===== config.mk =====
export PLATFORM = ihp-sg13g2
export DESIGN_NAME = button_event
export DESIGN_NICKNAME = d
export VERILOG_FILES = /design/src/rtl/button_event.sv
export SDC_FILE = /design/constraint.sdc
export NUM_CORES = 1
export LEC_CHECK = 0
export BUFFER_PORTS_ARGS = -buffer_cell sg13g2_buf_4
export CORE_MARGIN = 24
export CORE_UTILIZATION = 60
export CTS_CLUSTER_SIZE = 7
export DETAILED_ROUTE_END_ITERATION = 16
export MAX_ROUTING_LAYER = Metal4
export PLACE_DENSITY_LB_ADDON = 0.2
export SYNTH_ARGS = -nofsm -noshare
export SYNTH_HDL_FRONTEND = slang
export SYNTH_SLANG_ARGS = --single-unit
export TNS_END_PERCENT = 1

===== constraint.sdc =====
create_clock -name clk -period 1.9 [get_ports clk]
set_clock_uncertainty 0.15 [all_clocks]
set_input_delay 0.38 -clock clk [delete_from_list [all_inputs] [get_ports clk]]
set_output_delay 0.38 -clock clk [all_outputs]
set_load 0.01 [all_outputs]

===== src/rtl/button_event.sv =====
// Classifies a debounced button level into press, release, short, long and held events.
// Define BTN_REPEAT_EN to compile in the auto-repeat counter and repeat_pulse output.
module button_event #(
   parameter int LONG_CYCLES = 50000000
`ifdef BTN_REPEAT_EN
   ,
   parameter int REPEAT_CYCLES = 10000000
`endif
) (
   input  logic clk,
   input  logic rst_n,
   input  logic dbin,
   output logic press_pulse,
   output logic release_pulse,
   output logic short_press,
   output logic long_press,
   output logic repeat_pulse,
   output logic held
);

   localparam int HW = $clog2(LONG_CYCLES + 1);
   localparam logic [HW-1:0] LONG_V = HW'(LONG_CYCLES);
   localparam logic [HW-1:0] ONE_V  = HW'(1);

   typedef enum logic [1:0] {
      IDLE  = 2'd0,
      PRESS = 2'd1,
      LONG  = 2'd2
   } state_t;

   state_t        state_q, state_d;
   logic          dbin_q, dbin_d;
   logic [HW-1:0] hold_q, hold_d;
   logic          press_q, press_d;
   logic          release_q, release_d;
   logic          short_q, short_d;
   logic          long_q, long_d;
   logic          held_q, held_d;

   always_comb begin
      state_d   = state_q;
      hold_d    = hold_q;
      dbin_d    = dbin;
      press_d   = 1'b0;
      release_d = 1'b0;
      short_d   = 1'b0;
      long_d    = 1'b0;
      unique case (state_q)
         IDLE: begin
            if (dbin && !dbin_q) begin
               state_d = PRESS;
               hold_d  = ONE_V;
               press_d = 1'b1;
            end
         end
         PRESS: begin
            if (!dbin) begin
               state_d   = IDLE;
               hold_d    = '0;
               release_d = 1'b1;
               short_d   = 1'b1;
            end else if (hold_q + ONE_V == LONG_V) begin
               state_d = LONG;
               hold_d  = LONG_V;
               long_d  = 1'b1;
            end else begin
               hold_d = hold_q + ONE_V;
            end
         end
         LONG: begin
            // The hold count stays saturated here; only a fall leaves LONG.
            if (!dbin) begin
               state_d   = IDLE;
               hold_d    = '0;
               release_d = 1'b1;
            end
         end
         default: begin
            state_d = IDLE;
            hold_d  = '0;
         end
      endcase
      held_d = (state_d != IDLE);
   end

   always_ff @(posedge clk or negedge rst_n) begin
      if (!rst_n) begin
         state_q   <= IDLE;
         dbin_q    <= 1'b0;
         hold_q    <= '0;
         press_q   <= 1'b0;
         release_q <= 1'b0;
         short_q   <= 1'b0;
         long_q    <= 1'b0;
         held_q    <= 1'b0;
      end else begin
         state_q   <= state_d;
         dbin_q    <= dbin_d;
         hold_q    <= hold_d;
         press_q   <= press_d;
         release_q <= release_d;
         short_q   <= short_d;
         long_q    <= long_d;
         held_q    <= held_d;
      end
   end

   assign press_pulse   = press_q;
   assign release_pulse = release_q;
   assign short_press   = short_q;
   assign long_press    = long_q;
   assign held          = held_q;

`ifdef BTN_REPEAT_EN
   localparam int RW = $clog2(REPEAT_CYCLES + 1);
   localparam logic [RW-1:0] REP_LAST = RW'(REPEAT_CYCLES - 1);

   logic [RW-1:0] rep_q, rep_d;
   logic          repeat_q, repeat_d;

   // Counts high samples spent in LONG; the counter is zero on entry, so the
   // first pulse lands REPEAT_CYCLES samples after long_press.
   always_comb begin
      rep_d    = '0;
      repeat_d = 1'b0;
      if (state_q == LONG && dbin) begin
         if (rep_q == REP_LAST) begin
            repeat_d = 1'b1;
         end else begin
            rep_d = rep_q + RW'(1);
         end
      end
   end

   always_ff @(posedge clk or negedge rst_n) begin
      if (!rst_n) begin
         rep_q    <= '0;
         repeat_q <= 1'b0;
      end else begin
         rep_q    <= rep_d;
         repeat_q <= repeat_d;
      end
   end

   assign repeat_pulse = repeat_q;
`else
   assign repeat_pulse = 1'b0;
`endif

endmodule


Yosys cells after proc, flatten, opt, wreduce, memory -nomap -nowiden
Cells that the tools add are included.
Word-level totals
  input port bits: 3
  register bits after elaboration: 34
  logic and storage cells: 38
  output and inout port bits: 6
Operators by class
  mux-type cells: 18
  eq/ne operators: 5
  add/sub/neg operators: 1
  reduce and logical (&&, ||, !) cells: 6
Operators by type and width (number)
  $mux 26: 4
  $pmux 26 s3: 1
  $add 26x1->26 const B: 1
  $eq 26x26->1 const B: 1
  $mux 1: 8
  $mux 2: 4
  $pmux 2 s3: 1
  $ne 2x2->1 const B: 2
  $eq 2x1->1 const B: 1
  $eq 2x2->1 const B: 1
  $logic_not 2->1: 1
  $reduce_and 2->1: 1
  $reduce_bool 2->1: 1
  $reduce_or 2->1: 1
  $logic_and 1x1->1: 1
  $logic_not 1->1: 1

Depth between registers and ports, before layout
Gate-level depths: netlist (run 1).
  word-level depth: 6
  depth in mapped cells: 8
  depth with buffers taken out: 6

Worst setup path after synthesis (run 1)
No wires, ideal clock.
  path kind: input -> register
  start: in dbin
  end: reg hold_q[21]
  arrival time: 1.112 ns
  stages: 7
  slack: 0.508 ns
  buffers on the path: 2
  data required time: 1.620 ns
  path through: nand2b_1 or2_1 and2_1 buf_1 buf_2 nor2_1 nor2_1
Between the ends
  word-level cells in the longest chain between the ends: 3
  elaborated cells between the ends (all ways): 6
RTL lines
  start, declared: line 12  | input logic dbin,
  $logic_and 1x1->1: line 50  | if (dbin && !dbin_q) begin
  $ne 2x2->1 (no source line)
  $reduce_and 2->1 (no source line)
  end signal, assigned: line 99  | hold_q <= hold_d;
  end, declared: line 33  | logic [HW-1:0] hold_q, hold_d;
Parallel ways exist; a longest one is shown, timed or not.
A chain may end at the register's enable or synchronous reset.

Worst setup path after layout (run 1)
  start: reg hold_q[9]
  end: reg state_q[1]
Between the ends
  word-level cells in the longest chain between the ends: 5
RTL lines
  $add 26x1->26: line 62  | end else if (hold_q + ONE_V == LONG_V) begin
  $eq 26x26->1: line 62
  $mux 2: line 62
  $mux 2: line 57  | if (!dbin) begin
  $pmux 2 s3: line 48  | unique case (state_q)
  via state_d[1]: line 31  | state_t state_q, state_d;
  end signal, assigned: line 97  | state_q <= state_d;
  end, declared: line 31
The timed path passes the listed nets, and every way through them passes these cells.

==> impl_metrics.json, run 1 <==
{
  "ys_seq_area_share_pct": 51.5,
  "clkLatencyLatePin_ps": 220,
  "num_rows": 18,
  "synth_area_per_cell_um2": 15.9,
  "coreArea_um2": 4960,
  "ioPinCount": 9,
  "port_buffers": 7,
  "rsz0062_at_grt": "false",
  "avgViaCountPerCell": 6.54,
  "slew_headroom_pct": 88.3,
  "grt_max_degree": 9,
  "tightest_slew_ps": 293,
  "fin_setup_tns_ps": 0,
  "num_tap_cells": 0,
  "via_count": 1517,
  "post_cts_resized": 0,
  "ant_nets": 0,
  "clkTransAtPathRegs_ps": 40,
  "start_util_pct": 65.1,
  "cts_hold_buf": 0,
  "post-cts-setup-buffers": 0,
  "worst-endpoint-arrival_ps": 1600,
  "nNetsFinal": 231,
  "ys.flop_type": "dfrbpq_1",
  "synth_area_um2": 3230,
  "r2r_cells": 6,
  "max_freq_ghz": 0.609,
  "htreeDepth": 3,
  "outcome": "completed",
  "hold_class": "in2reg",
  "antenna_found_initial": 0,
  "die_w_um": 121,
  "syn_inst": 203,
  "ys_warn_count": 1,
  "numCtsBuffers": 9,
  "maxCapViolations": 0,
  "leakagePower_nw": 107,
  "holdPathStages": 1,
  "yosysUniqueCellTypes": 27,
  "timing.rr.start": "hold_q[9]",
  "whs_ps": 114,
  "num_antenna_cells": 0,
  "hold_viol_final": 0,
  "min_period_ps": 1640,
  "drv_fanout": 0,
  "mostFrequentLayoutCells": "34 x dfrbpq_1, 31 x o21ai_1, 28 x nor2_1",
  "path_class": "reg2reg",
  "cts_sinks": 34,
  "wl_metal3_um": 2320,
  "dieArea_um2": 14700,
  "first_pass_iters": 4,
  "worstPathMaxFanout": 7,
  "fin_crit_sh_pct": 86.5,
  "area_growth_pct": 9.71,
  "start_kind": "flip-flop",
  "final-max-slew-violation-count": 0,
  "setup_viol": 0,
  "drc": 0,
  "hold_start": "dbin",
  "reg2reg_to": "state_q[1]",
  "worstPathRequired_ps": 1850,
  "overflow": 0,
  "dpl.hpwl_um": 3840,
  "grt_pass1_wl_um": 8620,
  "cts.path.max_buffers": 2,
  "gr-usage-all-layers_pct": 7.40,
  "wl_um": 5220,
  "cp-end-kind": "flip-flop",
  "tritoncts": "done",
  "vdd_ir_drop_max_mv": 5.76,
  "ys_ff_latch": 34,
  "die_y_um": 121,
  "final_common_cell": "dfrbpq_1",
  "power_density_nw_per_um2": 406,
  "final_layout_size_suffix_gt1_share_pct": 9.91,
  "grt_pass1_vias": 1450,
  "drt-metal2-wl_um": 2680,
  "syn_nets": 206,
  "dr_wl_metal4_um": 211,
  "globalplace.congestion": 0.606,
  "rrSetupSlack_ps": 260,
  "post_drt_wl_per_cell_um": 22.5,
  "clock-root-buffer": "buf_4",
  "drtIter0Drc": 95,
  "hold_end": "dbin_q"
}
==> cell type report <==
| cell class | instances | area, um2 |
|---|---|---|
| multi-input combinational | 153 | 1460 |
| inverter | 7 | 38.1 |
| tie | 1 | 7.26 |
| timing repair buffer | 22 | 212 |
| clock buffer | 9 | 131 |
| clock inverter | 6 | 32.7 |
| sequential | 34 | 1670 |
| fill | 221 | 1420 |
==> synthesized netlist by cell type (2+ instances only) <==
cell type  number  share of area [%]
xnor2_1         6                2.7
buf_2           2               0.56
or2_1           3               0.84
nand3_1         9                2.5
inv_1           7                1.2
nand2b_1        4                1.1
nor4_1          2               0.67
a21oi_1        14                3.9
nor2_1         28                6.3
and3_1          3                1.2
nand2_1        15                3.4
buf_1           6                1.3
dfrbpq_1       34                 52
nand4_1         7                2.4
o21ai_1        31                8.7
nor3_1          7                2.0
nor3_2          3                1.5
xor2_1          5                2.2
nor2b_1         5                1.4
and2_1          5                1.4
==> per-stage QoR <==
stage	std cells	cell area, um2	setup WS, ps	total power [mW]	util, %
final	232	3550	257	1.44	71.4
after global routing	232	3550	164	1.49	71.4
after CTS	232	3550	291	1.45	71.4
after detailed placement	217	3380	254	1.09	68.1
after global placement	217	3380	323	1.09	68.1
after floorplan	203	3230	508	1.06	-
==> worst max path at each step <==
stage	from	end	slack, ps	cells after the start
2_1_floorplan	dbin	hold_q[21]	510	7
4_1_cts	hold_q[9]	state_q[1]	290	6
6_report	hold_q[9]	state_q[1]	260	6
5_1_grt	hold_q[9]	state_q[1]	160	6
3_3_place_gp	dbin	hold_q[9]	320	8
3_5_place_dp	dbin	hold_q[13]	250	8
==> cell families after synthesis <==
| family | count (synthesis) | synth area share (%) |
|---|---|---|
| buf+inv | 15 | 3.09 |
| compound gates | 46 | 13.0 |
| simple gates | 95 | 26.6 |
| other cells | 1 | 0.225 |
| flops | 34 | 51.5 |
| xor+xnor | 11 | 4.94 |
| mux | 1 | 0.561 |
==> worst max-delay path: stages, from the launching register on <==
cell	delay, ps
dfrbpq_1	250
nand4_1	300
nor3_2	230
mux2_1	160
nand4_1	220
nor3_2	120
or2_1	100
==> flip-flops by register name, summed over array words and instances, names as in the netlist <==
name / count
release_pulse: 1
dbin_q: 1
state_q: 2
short_press: 1
hold_q: 26
long_press: 1
press_pulse: 1
held: 1
==> report_power, final <==
part	total (mW)	internal, mW	switching, mW
sequential	1.00	0.989	0.0141
clock	0.356	0.183	0.173
combinational	0.0794	0.0270	0.0524
==> metal layers <==
layer	vias to the layer above	track usage, %	part of all wire [%]
Metal1	781	-	-
Metal2	680	13.6	51
Metal3	56	8.31	45
Metal4	0	0	4.0
Metal5	-	-	0
Power figures use the tool's default switching activity.
==> inputs of run 2 (changes only) <==
- BUFFER_PORTS_ARGS: -buffer_cell sg13g2_buf_4 -> -buffer_cell sg13g2_buf_2
==> impl_metrics.json, run 2 (synthesis gave the netlist of run 1 again) <==
{
  "slowest_delay_ps": 360,
  "nNetsFinal": 230,
  "clock-root-buffer": "buf_4",
  "port_buffers": 7,
  "reg.largest.list": "hold_q: 26 flops, state_q: 2 flops",
  "worstPathMaxFanout": 8,
  "tritoncts": "done",
  "first_pass_iters": 4,
  "tightest_slew_ps": 373,
  "ioPinCount": 9,
  "finalNonFillerCells": 231,
  "num_tap_cells": 0,
  "start_kind": "flip-flop",
  "post_cts_resized": 0,
  "power_mw": 1.44,
  "worst-endpoint-arrival_ps": 1650,
  "clkLatencyLatePin_ps": 220,
  "dieArea_um2": 14700,
  "rsz0062_at_grt": "false",
  "drv_fanout": 0,
  "path_common_cell": "o21ai_1",
  "dpl.hpwl_um": 3800,
  "cp-end-kind": "flip-flop",
  "ant_nets": 0,
  "dr_wl_metal4_um": 126,
  "post_drt_wl_per_cell_um": 22.3,
  "fillers": 234,
  "worstPathRequired_ps": 1840,
  "drtIter0Drc": 80,
  "final-max-slew-violation-count": 0,
  "htreeDepth": 3,
  "fin_setup_tns_ps": 0,
  "drc": 0,
  "grt_max_degree": 9,
  "place_inst": 216,
  "grt_pass1_wl_um": 8500,
  "avgViaCountPerCell": 6.41,
  "overflow": 0,
  "wl_um": 5160,
  "hold_viol_final": 0,
  "slew_headroom_pct": 85.1,
  "coreArea_um2": 4960,
  "cts.path.max_buffers": 2,
  "clkTransAtPathRegs_ps": 40,
  "num_rows": 18,
  "die_y_um": 121,
  "start_util_pct": 65.1,
  "cp_cell_sequence": "nand4_1 -> nor4_2 -> and2_1 -> a21oi_1 -> o21ai_1 -> o21ai_1",
  "largest_register_ffs": 26,
  "setup_viol": 0,
  "mostFrequentLayoutCells": "34 x dfrbpq_1, 31 x o21ai_1, 28 x nor2_1",
  "die_w_um": 121,
  "vdd_ir_drop_max_mv": 3.81,
  "regMostFlops": "hold_q",
  "outcome": "completed",
  "area_growth_pct": 8.25,
  "path_class": "reg2reg",
  "critPathTopFamily": "simple AND/OR/NAND/NOR gates",
  "final_common_cell": "dfrbpq_1",
  "min_period_ps": 1710,
  "post-cts-setup-buffers": 0,
  "cts_sinks": 34,
  "maxCapViolations": 0,
  "final_layout_size_suffix_gt1_share_pct": 9.52,
  "globalplace.congestion": 0.581,
  "fin_crit_sh_pct": 90.0,
  "leakagePower_nw": 107,
  "critPathBufInv": 0,
  "slowest_stage": "nand4_1",
  "hold_class": "in2reg",
  "via_count": 1480,
  "numCtsBuffers": 9,
  "power_density_nw_per_um2": 411,
  "wl_metal3_um": 2320,
  "grt_pass1_vias": 1454,
  "num_antenna_cells": 0,
  "gr-usage-all-layers_pct": 7.24,
  "max_freq_ghz": 0.585,
  "antenna_found_initial": 0,
  "drt-metal2-wl_um": 2710,
  "cts_hold_buf": 0
}
## run 2: path summary, 6_finish.rpt
kind	start	end	slack [ps]	depth (start not counted)
max	hold_q[0]	hold_q[20]	190	6
min reg2reg	dbin_q	held	130	1
max in group asynchronous	rst_n	release_pulse	1060	2
max reg2reg	hold_q[0]	hold_q[20]	190	6
min in group asynchronous	rst_n	hold_q[17]	240	1
min	dbin	dbin_q	130	1
## run 2: per-stage QoR
stage          setup WS (ps)  util, %  instance area, um2  hold slack (ps)
2_1_floorplan            508        -                3230             93.2
3_3_place_gp             323     67.2                3330              109
3_5_place_dp             235     67.2                3330              114
4_1_cts                  220     70.5                3500              117
5_1_grt                  106     70.5                3500              113
6_report                 190     70.5                3500              127
## run 2: per-layer routing
layer | share of wire, % | track usage [%] | up-vias
Metal5 | 0 | - | -
Metal4 | 2.4 | 0 | 0
Metal3 | 45 | 8.29 | 41
Metal2 | 53 | 13.1 | 659
Metal1 | - | - | 780
## run 2: final cells by class
cell class,count,area (um2),area share (%)
clock buffers,9,131,3.73
clock inverters,6,32.7,0.934
inverters,7,38.1,1.09
multi-input cells,153,1460,41.7
flip-flops and latches,34,1670,47.6
tie cells,1,7.26,0.207
repair buffers,21,165,4.72
## run 2: where the power goes
group / total, mW / switching (mW) / internal [mW]
Clock: 0.356 / 0.173 / 0.183
Sequential: 1.00 / 0.0150 / 0.989
Combinational: 0.0763 / 0.0531 / 0.0232
Total: 1.44 / 0.241 / 1.20
==> inputs of run 3 (changes only) <==
- CORE_ASPECT_RATIO: not set -> 1.2
- CORE_UTILIZATION: 60 -> 64
- REMOVE_ABC_BUFFERS: not set -> 1
- clock period: 1.9 -> 2.22 ns (I/O delays scaled with it)
==> impl_metrics.json, run 3 (synthesis gave the netlist of run 1 again) <==
{
  "wl_um": 5110,
  "die_w_um": 113,
  "avgViaCountPerCell": 6.33,
  "swShare_pct": 16.3,
  "maxCapViolations": 0,
  "tightest_slew_ps": 376,
  "drtIter0Drc": 102,
  "grt_max_degree": 9,
  "globalplace.congestion": 0.617,
  "dpl.hpwl_um": 3810,
  "start_util_pct": 69.4,
  "fin_crit_sh_pct": 75.5,
  "reg.largest.list": "hold_q: 26 flops, state_q: 2 flops",
  "gr-usage-all-layers_pct": 7.66,
  "utilization_pct": 75.2,
  "dieArea_um2": 14200,
  "post_drt_wl_per_cell_um": 22.1,
  "worstPathRequired_ps": 2170,
  "htreeDepth": 3,
  "final_common_cell": "dfrbpq_1",
  "cts.path.max_buffers": 2,
  "cp-startpoint": "hold_q[1]",
  "hold_viol_final": 0,
  "cts_hold_buf": 0,
  "clkLatencyLatePin_ps": 220,
  "drc": 0,
  "final-max-slew-violation-count": 0,
  "numCtsBuffers": 9,
  "regMostFlops": "hold_q",
  "post_dp_cell_area_um2": 3330,
  "largest_register_ffs": 26,
  "area_growth_pct": 8.25,
  "drv_fanout": 0,
  "p_sw_mw": 0.199,
  "hold_class": "reg2reg",
  "grt_pass1_wl_um": 8700,
  "overflow": 0,
  "path_common_cell": "o21ai_1",
  "start_kind": "flip-flop",
  "first_pass_iters": 4,
  "worst-endpoint-arrival_ps": 1620,
  "seqPwrFrac_pct": 70.4,
  "ioPinCount": 9,
  "timing.rr.start": "hold_q[1]",
  "holdPathStages": 1,
  "post_cts_resized": 0,
  "rsz0062_at_grt": "false",
  "path_class": "reg2reg",
  "setup_viol": 0,
  "comb_power_share_pct": 5.3,
  "clkTransAtPathRegs_ps": 40,
  "fin_setup_tns_ps": 0,
  "power_density_nw_per_um2": 349,
  "coreArea_um2": 4650,
  "worstPathMaxFanout": 6,
  "die_y_um": 126,
  "via_count": 1463,
  "num_tap_cells": 0,
  "slowest_delay_ps": 370,
  "slew_headroom_pct": 85.0,
  "cp.depth": 6,
  "r2r_cells": 6,
  "power_mw": 1.22,
  "final_layout_size_suffix_gt1_share_pct": 9.52,
  "max_freq_ghz": 0.596,
  "num_antenna_cells": 0,
  "cp_cell_sequence": "nand4_1 -> nor4_2 -> and2_1 -> a21oi_1 -> o21ai_1 -> o21ai_1",
  "outcome": "completed",
  "clock-root-buffer": "buf_4",
  "vdd_ir_drop_max_mv": 16.2,
  "cts_sinks": 34,
  "num_rows": 19,
  "critPathBufInv": 0,
  "ant_nets": 0,
  "cp-end-kind": "flip-flop",
  "rrSetupSlack_ps": 540,
  "reg2reg_to": "hold_q[20]",
  "leakagePower_nw": 86.4,
  "final_area_um2": 3500,
  "clkPwrFrac_pct": 24.3,
  "mostFrequentLayoutCells": "34 x dfrbpq_1, 31 x o21ai_1, 28 x nor2_1",
  "min_period_ps": 1680,
  "nNetsFinal": 230,
  "post-cts-setup-buffers": 0,
  "internal-power_mw": 1.02,
  "port_buffers": 7,
  "tritoncts": "done",
  "slowest_stage": "nand4_1",
  "hold_start": "dbin_q",
  "critPathTopFamily": "simple AND/OR/NAND/NOR gates",
  "antenna_found_initial": 0,
  "crit_end": "hold_q[20]",
  "grt_pass1_vias": 1464
}
## run 3: power by group through the flow
| stage | clock network (mW) | registers, mW | logic [mW] |
|---|---|---|---|
| after floorplan | 0 | 0.867 | 0.0327 |
| after global placement | 0 | 0.868 | 0.0608 |
| after detailed placement | 0 | 0.869 | 0.0640 |
| after CTS | 0.302 | 0.860 | 0.0645 |
| after global routing | 0.329 | 0.861 | 0.0733 |
| final | 0.297 | 0.860 | 0.0648 |
## run 3: cell type report
cell class | instances | area (um2)
Tie cell | 1 | 7.26
Sequential cell | 34 | 1670
Timing Repair Buffer | 21 | 165
Multi-Input combinational cell | 153 | 1460
Clock inverter | 6 | 32.7
Fill cell | 217 | 1160
Clock buffer | 9 | 131
Inverter | 7 | 38.1
## run 3: worst min-delay path by stage
stage | slack, ps | endpoint
floorplan | 90 | held
global placement | 110 | held
detailed placement | 110 | held
CTS | 130 | held
global route | 140 | held
finish | 120 | held
## run 3: per-layer routing
layer,GRT usage (%),wire (um),vias to the layer above
Metal1,-,-,772
Metal5,-,0,-
Metal4,0.133,178,0
Metal2,15.2,2910,654
Metal3,7.64,2030,37
## run 3: metrics by stage
step / cells / hold slack (ps) / worst slack, ps
after floorplan: 195 / 93.2 / 695
after detailed placement: 216 / 110 / 515
after CTS: 231 / 126 / 546
after global routing: 231 / 141 / 394
final: 231 / 123 / 543
after global placement: 216 / 112 / 578
